[src/rtl/instr_decoder_if.sv]
// instr_decoder_if -- bus bundle between the serial bridge, the instruction
// decoder and the register block.
//   Serial side : cs_n, byte_sync, rx_byte (in to decoder), tx_byte (out)
//   Register side: read, write, addr, data_write, err (out), data_read (in)
// Modports:
//   master - the decoder (drives strobes, address, write data, tx_byte)
//   slave  - the environment (bridge + register block)
interface instr_decoder_if;
    logic       cs_n;
    logic       byte_sync;
    logic [7:0] rx_byte;
    logic [7:0] tx_byte;
    logic       read;
    logic       write;
    logic [5:0] addr;
    logic [7:0] data_write;
    logic [7:0] data_read;
    logic       err;

    modport master (
        input  cs_n, byte_sync, rx_byte, data_read,
        output tx_byte, read, write, addr, data_write, err
    );

    modport slave (
        output cs_n, byte_sync, rx_byte, data_read,
        input  tx_byte, read, write, addr, data_write, err
    );
endinterface

[src/rtl/instr_decoder.sv]
// instr_decoder -- decodes two-byte serial frames (setup byte, data byte)
// into single-cycle register read/write strobes.
//   clk   : clock, all state updates on rising edge
//   rst_n : synchronous active-low reset
//   bus   : instr_decoder_if.master (serial bytes in, register bus out,
//           tx_byte back to the bridge, err pulse)
// Setup byte: bit7 1=write/0=read, bit6 ignored, bits5:0 address.
// Optional feature macro ADDR_RANGE_CHECK_EN: setup bytes addressing above
// 6'h0D are rejected (tx_byte=8'hEE, err pulse, no strobe for that frame).
module instr_decoder (
    input  logic                   clk,
    input  logic                   rst_n,
    instr_decoder_if.master        bus
);

    typedef enum logic [1:0] {
        IDLE      = 2'd0,
        RD_ACC    = 2'd1,
        WAIT_DATA = 2'd2,
        WR_ACC    = 2'd3
    } state_t;

    state_t state;
    logic   rw;        // 1 = current frame is a write
    logic   rejected;  // current frame was refused by the address check
    logic   addr_oor;  // incoming setup byte addresses outside the map

    // Bytes only count while the frame is selected.
    logic   byte_ok;
    assign byte_ok = bus.byte_sync & ~bus.cs_n;

`ifdef ADDR_RANGE_CHECK_EN
    assign addr_oor = (bus.rx_byte[5:0] > 6'h0D);
`else
    assign addr_oor = 1'b0;
`endif

    always_ff @(posedge clk) begin
        if (!rst_n) begin
            state          <= IDLE;
            rw             <= 1'b0;
            rejected       <= 1'b0;
            bus.read       <= 1'b0;
            bus.write      <= 1'b0;
            bus.err        <= 1'b0;
            bus.addr       <= '0;
            bus.data_write <= '0;
            bus.tx_byte    <= '0;
        end else begin
            // Strobes are single-cycle by construction: cleared every edge
            // and only set on the transition into their access state.
            bus.read  <= 1'b0;
            bus.write <= 1'b0;
            bus.err   <= 1'b0;

            case (state)
                IDLE: begin
                    if (byte_ok) begin
                        bus.addr <= bus.rx_byte[5:0];
                        rw       <= bus.rx_byte[7];
                        if (addr_oor) begin
                            rejected    <= 1'b1;
                            bus.tx_byte <= 8'hEE;
                            bus.err     <= 1'b1;
                            state       <= WAIT_DATA;
                        end else begin
                            rejected <= 1'b0;
                            if (bus.rx_byte[7]) begin
                                state <= WAIT_DATA;
                            end else begin
                                bus.read <= 1'b1;
                                state    <= RD_ACC;
                            end
                        end
                    end
                end

                RD_ACC: begin
                    // The read strobe was issued this cycle, so its data is
                    // captured even if the frame is being aborted.
                    bus.tx_byte <= bus.data_read;
                    if (byte_ok) begin
                        bus.err <= 1'b1;
                    end
                    state <= bus.cs_n ? IDLE : WAIT_DATA;
                end

                WAIT_DATA: begin
                    if (bus.cs_n) begin
                        state <= IDLE;
                    end else if (bus.byte_sync) begin
                        if (rw && !rejected) begin
                            bus.data_write <= bus.rx_byte;
                            bus.write      <= 1'b1;
                            state          <= WR_ACC;
                        end else begin
                            state <= IDLE;
                        end
                    end
                end

                WR_ACC: begin
                    // Write always completes; cs_n is not checked here.
                    if (byte_ok) begin
                        bus.err <= 1'b1;
                    end
                    state <= IDLE;
                end

                default: state <= IDLE;
            endcase
        end
    end

endmodule

[src/flat_wrapper.sv]
// flat-port wrapper written by rule: the top's interface ports become plain ports
module instr_decoder_flat 
  (clk, rst_n, bus_cs_n, bus_byte_sync, bus_rx_byte, bus_data_read, bus_tx_byte, bus_read, bus_write, bus_addr, bus_data_write, bus_err);
  instr_decoder_if bus_i ();
  input  logic clk;
  input  logic rst_n;
  input wire logic [$bits(bus_i.cs_n)-1:0] bus_cs_n;
  input wire logic [$bits(bus_i.byte_sync)-1:0] bus_byte_sync;
  input wire logic [$bits(bus_i.rx_byte)-1:0] bus_rx_byte;
  input wire logic [$bits(bus_i.data_read)-1:0] bus_data_read;
  output wire logic [$bits(bus_i.tx_byte)-1:0] bus_tx_byte;
  output wire logic [$bits(bus_i.read)-1:0] bus_read;
  output wire logic [$bits(bus_i.write)-1:0] bus_write;
  output wire logic [$bits(bus_i.addr)-1:0] bus_addr;
  output wire logic [$bits(bus_i.data_write)-1:0] bus_data_write;
  output wire logic [$bits(bus_i.err)-1:0] bus_err;
  assign bus_i.cs_n = bus_cs_n;
  assign bus_i.byte_sync = bus_byte_sync;
  assign bus_i.rx_byte = bus_rx_byte;
  assign bus_i.data_read = bus_data_read;
  assign bus_tx_byte = bus_i.tx_byte;
  assign bus_read = bus_i.read;
  assign bus_write = bus_i.write;
  assign bus_addr = bus_i.addr;
  assign bus_data_write = bus_i.data_write;
  assign bus_err = bus_i.err;
  instr_decoder u_core (.clk(clk), .rst_n(rst_n), .bus(bus_i));
endmodule
[config.mk]
export PLATFORM = ihp-sg13g2
export DESIGN_NAME = instr_decoder_flat
export DESIGN_NICKNAME = d
export VERILOG_FILES = /design/src/rtl/instr_decoder_if.sv /design/src/rtl/instr_decoder.sv /design/src/flat_wrapper.sv
export SDC_FILE = /design/constraint.sdc
export NUM_CORES = 1
export LEC_CHECK = 0
export BUFFER_PORTS_ARGS = -buffer_cell sg13g2_buf_4
export CAP_MARGIN = 20
export CORE_MARGIN = 20
export CORE_UTILIZATION = 40
export CTS_CLUSTER_DIAMETER = 30
export DETAILED_ROUTE_END_ITERATION = 16
export GPL_ROUTABILITY_DRIVEN = 0
export PLACE_DENSITY = 0.74
export SLEW_MARGIN = 20
export SYNTH_ARGS = -nofsm -noshare
export SYNTH_HDL_FRONTEND = slang
export SYNTH_SLANG_ARGS = --single-unit
[constraint.sdc]
create_clock -name clk -period 0.9 [get_ports clk]
set_input_delay 0.09 -clock clk [delete_from_list [all_inputs] [get_ports clk]]
set_output_delay 0.09 -clock clk [all_outputs]
set_load 0.02 [all_outputs]
==> results of run 1 <==
==> synth_stat cells (all sizes together) <==
master / instances
buf: 6
a21oi: 10
and2: 24
nand2b: 10
nor2b: 2
tiehi: 1
dfrbpq: 28
nor3: 3
o21ai: 1
mux2: 15
and4: 1
or3: 1
nand2: 9
nor4: 1
nor2: 1
inv: 3
==> sequential cells by signal (all words and copies together) (netlist names) <==
register	flops
u_core.bus.addr	6
u_core.bus.tx_byte	8
u_core.rw	1
u_core.bus.write	1
u_core.bus.data_write	8
u_core.bus.err	1
u_core.bus.read	1
u_core.state	2
==> metrics by stage <==
step | cells | instance area, um^2 | hold slack (ns) | total power, mW | utilization, %
5_1_grt | 197 | 3259 | 0.02104 | 2.430 | 60.21
6_report | 197 | 3259 | 0.03875 | 2.356 | 60.21
2_1_floorplan | 143 | 2491 | 0.1487 | 1.834 | -
4_1_cts | 194 | 3233 | 0.03261 | 2.368 | 59.74
3_5_place_dp | 189 | 3161 | 0.2416 | 1.924 | 58.40
3_3_place_gp | 189 | 3161 | 0.2406 | 1.919 | 58.40
==> cell usage in the layout, fill, tap and decap left out, types with 2 or more instances in the layout <==
cell	n
inv_1	3
nand2_1	9
buf_1	9
nor3_1	2
dfrbpq_1	26
nand2b_1	9
and2_1	24
mux2_1	15
dfrbpq_2	2
a21oi_1	10
buf_4	49
tiehi	28
==> cell families after synthesis <==
logic type | after synthesis | synth area share, %
mux | 15 | 11.86
buf+inv | 9 | 2.688
compound gates | 11 | 4.348
simple gates | 52 | 21.03
flops | 28 | 59.76
other cells | 1 | 0.3162
==> power breakdown <==
part	internal (mW)	total, mW	switching, mW
clock network	0.206	0.451	0.246
logic	0.100	0.180	0.0794
registers	1.71	1.72	0.0119
==> per-layer routing <==
metal	GRT usage (%)	wire, um
Metal2	13.63	2781
Metal3	6.484	1651
Metal4	0	29
Metal5	0	0
==> final cells by class <==
cell class | instances | area (um^2) | share of cell area [%]
clock buffer | 5 | 72.58 | 2.227
inverter | 3 | 16.33 | 0.5011
multi-input combinational | 78 | 854.6 | 26.23
sequential | 28 | 1375 | 42.21
tie | 28 | 203.2 | 6.236
timing repair buffer | 55 | 736.6 | 22.61
==> worst paths after layout <==
path / cells after the start / startpoint / slack, ns / end
min: 2 / bus_rx_byte[7] / 0.04 / u_core.bus.read$_SDFF_PN0_
max reg2reg: 4 / u_core.state[1]$_SDFFE_PN0P_ / 0.07 / u_core.bus.data_write[1]$_SDFFE_PN0P_
max: 4 / u_core.state[1]$_SDFFE_PN0P_ / 0.07 / u_core.bus.data_write[1]$_SDFFE_PN0P_
min reg2reg: 2 / u_core.bus.tx_byte[1]$_SDFFE_PN0P_ / 0.31 / u_core.bus.tx_byte[1]$_SDFFE_PN0P_
==> worst max-delay path: stages, from the launching register on <==
cell and delay [ns]:
dfrbpq_2 0.23, nand2_1 0.08, nor3_2 0.12, buf_8 0.12
mux2_1 0.16
==> what timing repair did <==
| action | in CTS | in global routing |
|---|---|---|
| hold endpoints to repair | 0 | 0 |
| setup endpoints to repair | 0 | 13 |
| resized for setup | 0 | 2 |
| setup buffers | 0 | 3 |
==> flow_summary_export.csv, run 1 <==
group,metric,value,unit
logic_synthesis,synth.area.top_cells,"dfrbpq_1 (60%), mux2_1 (12%), and2_1 (9.5%)",
timing,period_needed,0.8298,ns
timing,slew_violations,0,
timing,worst_pin_slew,0.1655,ns
clocking,ctsLongestPathBuffers,2,
timing,tns,0,ns
logic_synthesis,synth_area_leader_cell,"dfrbpq_1",
drt,drtIter0Drc,57,
logic_synthesis,synth_area,2295,um^2
die,taps,0,
timing,fin_ws,0.07023,ns
logic_synthesis,syn_area_per_cell,19.79,um^2
timing,period_share,92.20,%
clocking,worstSkewPairLatency,0.19,ns
placement,place_ws,0.04355,ns
global_routing,grt_max_degree,9,
logic_synthesis,ys_ff_latch,28,
job,cap_viol_max_count,0,
setup_path,critPathKind,"reg2reg",
logic_synthesis,synth_top_area_share,59.76,%
finish,finalNetCount,219,
finish,layout-area-overhead-vs-synth,41.98,%
die,initial_core_util,42.41,%
global_routing,grt_pass1_vias,1029,
power,power_density,722.9,nW/um^2
setup_path,crit_path_end_kind,"flip-flop",
timing,maxSlewHeadroom,93.40,%
setup_path,cp-start-kind,"flip-flop",
placement,place_hpwl,3682,um
logic_synthesis,postSynthCellCount,116,
clocking,cts.sinks,28,
drt,vias,969,
clocking,clkSlewWorstSetupHoldPaths,0.05,ns
die,die_h,115.8,um
min_path,hold_path_class,"in2reg",
finish,diodes,0,
setup_path,worstPathArrival,0.91,ns
setup_path,cp.required,0.98,ns
die,rows,19,
global_routing,grt_pass1_wl,7034,um
logic_synthesis,yosysWarnings,1,
drt,wl_per_cell,22.65,um
die,dieArea,13400,um^2
clocking,hold_buffers,0,
global_routing,grt-ovfl-total,0,
timing,setup_viol,0,
timing,rsz0062_at_grt,"no",
logic_synthesis,yosysUniqueCellTypes,20,
timing,hold_viol_final,0,
power,ir_worst_vdd,0.005233,V
timing,skew,0.002233,ns
global_routing,grtUsageTotal,4.786,%
die,die_x,115.8,um
finish,layout-drive-gt1-share,28.93,%
timing,drv_fanout,0,
clocking,htreeDepth,2,
placement,io_buffers,44,
drt,drtAntennaViolNets,0,
clocking,cts_tree,"done",
setup_path,crit_path_max_fanout,8,
timing,fmax,1205,MHz
drt,firstDrtPassIters,4,
finish,nFillCells,283,
outcome,status,"completed",
drt,routed_wl,4462,um
logic_synthesis,yosysSeqAreaShare,59.76,%
global_routing,antenna_found_initial,0,
drt,viasPerCell,4.919,
power,leakage,156.8,nW
clocking,numCtsBuffers,5,
die,pin_count,45,
clocking,cts-root-buf,"buf_4",
drt,route.detailed.drc,0,
die,core,5412,um^2
(Power assumes the default switching activity.)
==> inputs of run 2 (changes only) <==
- GPL_TIMING_DRIVEN: unset -> 0
==> run 2 against run 1 <==
Compared with the run above: setup slack worse by 0.023 ns; global-route usage is 0.13 points higher; hold slack better by 0.0064 ns; maximum frequency is 2.7% lower; combinational power hardly changed; flip-flop and latch count stayed put; critical path depth stayed put; sequential power hardly changed; core utilization is 0.40 points higher; critical path type unchanged; largest cell class unchanged; largest power group unchanged.
==> flow_summary_export.csv, run 2 (synthesis results as in run 1) <==
group,metric,value,unit
placement,place_ws,-0.1307,ns
placement,io_buffers,43,
die,initial_core_util,42.41,%
global_routing,grt_pass1_wl,7192,um
global_routing,antenna_found_initial,0,
setup_path,crit_path_end_kind,"flip-flop",
die,taps,0,
setup_path,crit_buf_inv,1,
clocking,cts.sinks,28,
min_path,hold_path_depth,2,
timing,setup_viol,0,
power,ir_worst_vdd,0.004937,V
drt,firstDrtPassIters,4,
finish,diodes,0,
clocking,numCtsBuffers,5,
placement,place_hpwl,3719,um
timing,skew,0.006692,ns
timing,maxSlewHeadroom,93.48,%
setup_path,worstPathArrival,0.94,ns
finish,nFillCells,300,
timing,hold_viol_final,0,
finish,layout-drive-gt1-share,28.50,%
clocking,hold_buffers,0,
global_routing,grt_pass1_vias,1040,
setup_path,crit_path_max_fanout,8,
drt,routed_wl,4553,um
timing,holdWs,0.04513,ns
setup_path,critPathSlowestCell,"dfrbpq_2",
setup_path,cp.required,0.98,ns
timing,period_share,94.79,%
die,die_x,115.8,um
finish,finalNetCount,222,
drt,drtAntennaViolNets,0,
die,core,5412,um^2
clocking,clkSlewWorstSetupHoldPaths,0.05,ns
drt,drtIter0Drc,92,
clocking,cts_tree,"done",
min_path,hold_path_class,"in2reg",
power,power_density,721.4,nW/um^2
job,cap_viol_max_count,0,
die,rows,19,
setup_path,cp-start-kind,"flip-flop",
die,die_h,115.8,um
global_routing,grt_max_degree,9,
drt,viasPerCell,4.850,
clocking,cts-root-buf,"buf_4",
timing,fmax,1172,MHz
global_routing,grt-ovfl-total,0,
die,pin_count,45,
timing,worst_pin_slew,0.1634,ns
drt,wl_per_cell,22.77,um
setup_path,path_delay_family,"flip-flops",
finish,mostFrequentLayoutCells,"buf_4 (49), tiehi (28), dfrbpq_1 (26)",
timing,period_needed,0.8531,ns
clocking,worstSkewPairLatency,0.20,ns
setup_path,reg2reg_depth,4,
setup_path,slowest_delay,0.23,ns
finish,layout.cells.most_common,"buf_4",
power,leakage,151.6,nW
outcome,status,"completed",
timing,slew_violations,0,
timing,drv_fanout,0,
drt,vias,970,
die,dieArea,13400,um^2
timing,rsz0062_at_grt,"no",
finish,layout-area-overhead-vs-synth,42.93,%
setup_path,critPathKind,"reg2reg",
setup_path,path_depth,4,
timing,fin_ws,0.04691,ns
clocking,htreeDepth,2,
setup_path,path_cells,"nand2_1 -> nor3_2 -> buf_8 -> mux2_1",
drt,route.detailed.drc,0,
clocking,ctsLongestPathBuffers,2,
global_routing,grtUsageTotal,4.914,%
finish,top_regs,"u_core.bus.data_write x8, u_core.bus.tx_byte x8, u_core.bus.addr x6",
==> run 2: cell count changes in the layout (fill, tap and decap cells not counted), sizes merged <==
| cell | previous run | this run |
|---|---|---|
| buf | 60 | 63 |
==> run 2: path summary, 6_finish.rpt <==
| kind | endpoint | slack, ns | start |
|---|---|---|---|
| worst min register to register | u_core.bus.tx_byte[1]$_SDFFE_PN0P_ | 0.31 | u_core.bus.tx_byte[1]$_SDFFE_PN0P_ |
| worst max-delay path | u_core.bus.data_write[3]$_SDFFE_PN0P_ | 0.05 | u_core.state[1]$_SDFFE_PN0P_ |
| worst min-delay path | u_core.bus.read$_SDFF_PN0_ | 0.05 | bus_rx_byte[7] |
| worst max register to register | u_core.bus.data_write[3]$_SDFFE_PN0P_ | 0.05 | u_core.state[1]$_SDFFE_PN0P_ |
==> run 2: routing by layer <==
layer   vias to the layer above  wire, um  global-route usage (%)
Metal1                      543         -                       -
Metal2                      417      2756                   13.63
Metal3                       10      1722                   6.928
Metal4                        0        75                       0
Metal5                        -         0                       0
==> run 2: power breakdown <==
part	switching, mW	internal [mW]	total [mW]
registers	0.0117	1.71	1.72
logic	0.0811	0.101	0.182
clock network	0.255	0.206	0.461
==> run 2: area by class of cell <==
cell class                 instances  area [um^2]  share of cell area [%]
buffer                             6        45.36                   1.383
clock buffer                       5        72.58                   2.212
inverter                           3        16.33                  0.4978
multi-input combinational         78        854.6                   26.05
sequential                        28         1375                   41.92
tie                               28        203.2                   6.195
timing repair buffer              52        713.1                   21.74
==> run 2: metrics by stage <==
step | cell area [um^2] | total power [mW] | TNS [ns] | instances | utilization (%)
5_1_grt | 3280 | 2.436 | 0 | 200 | 60.61
4_1_cts | 3260 | 2.382 | 0 | 198 | 60.24
3_5_place_dp | 3152 | 1.926 | -1.659 | 191 | 58.23
2_1_floorplan | 2491 | 1.834 | 0 | 143 | -
6_report | 3280 | 2.367 | 0 | 200 | 60.61
3_3_place_gp | 3115 | 1.918 | -0.8883 | 186 | 57.56
==> run 2: repair_timing <==
action / CTS / global route
endpoints found under the setup margin: 14 / 6
cloned: 0 / 0
gates resized for setup: 6 / 1
pin swaps: 1 / 0
setup buffers: 2 / 2
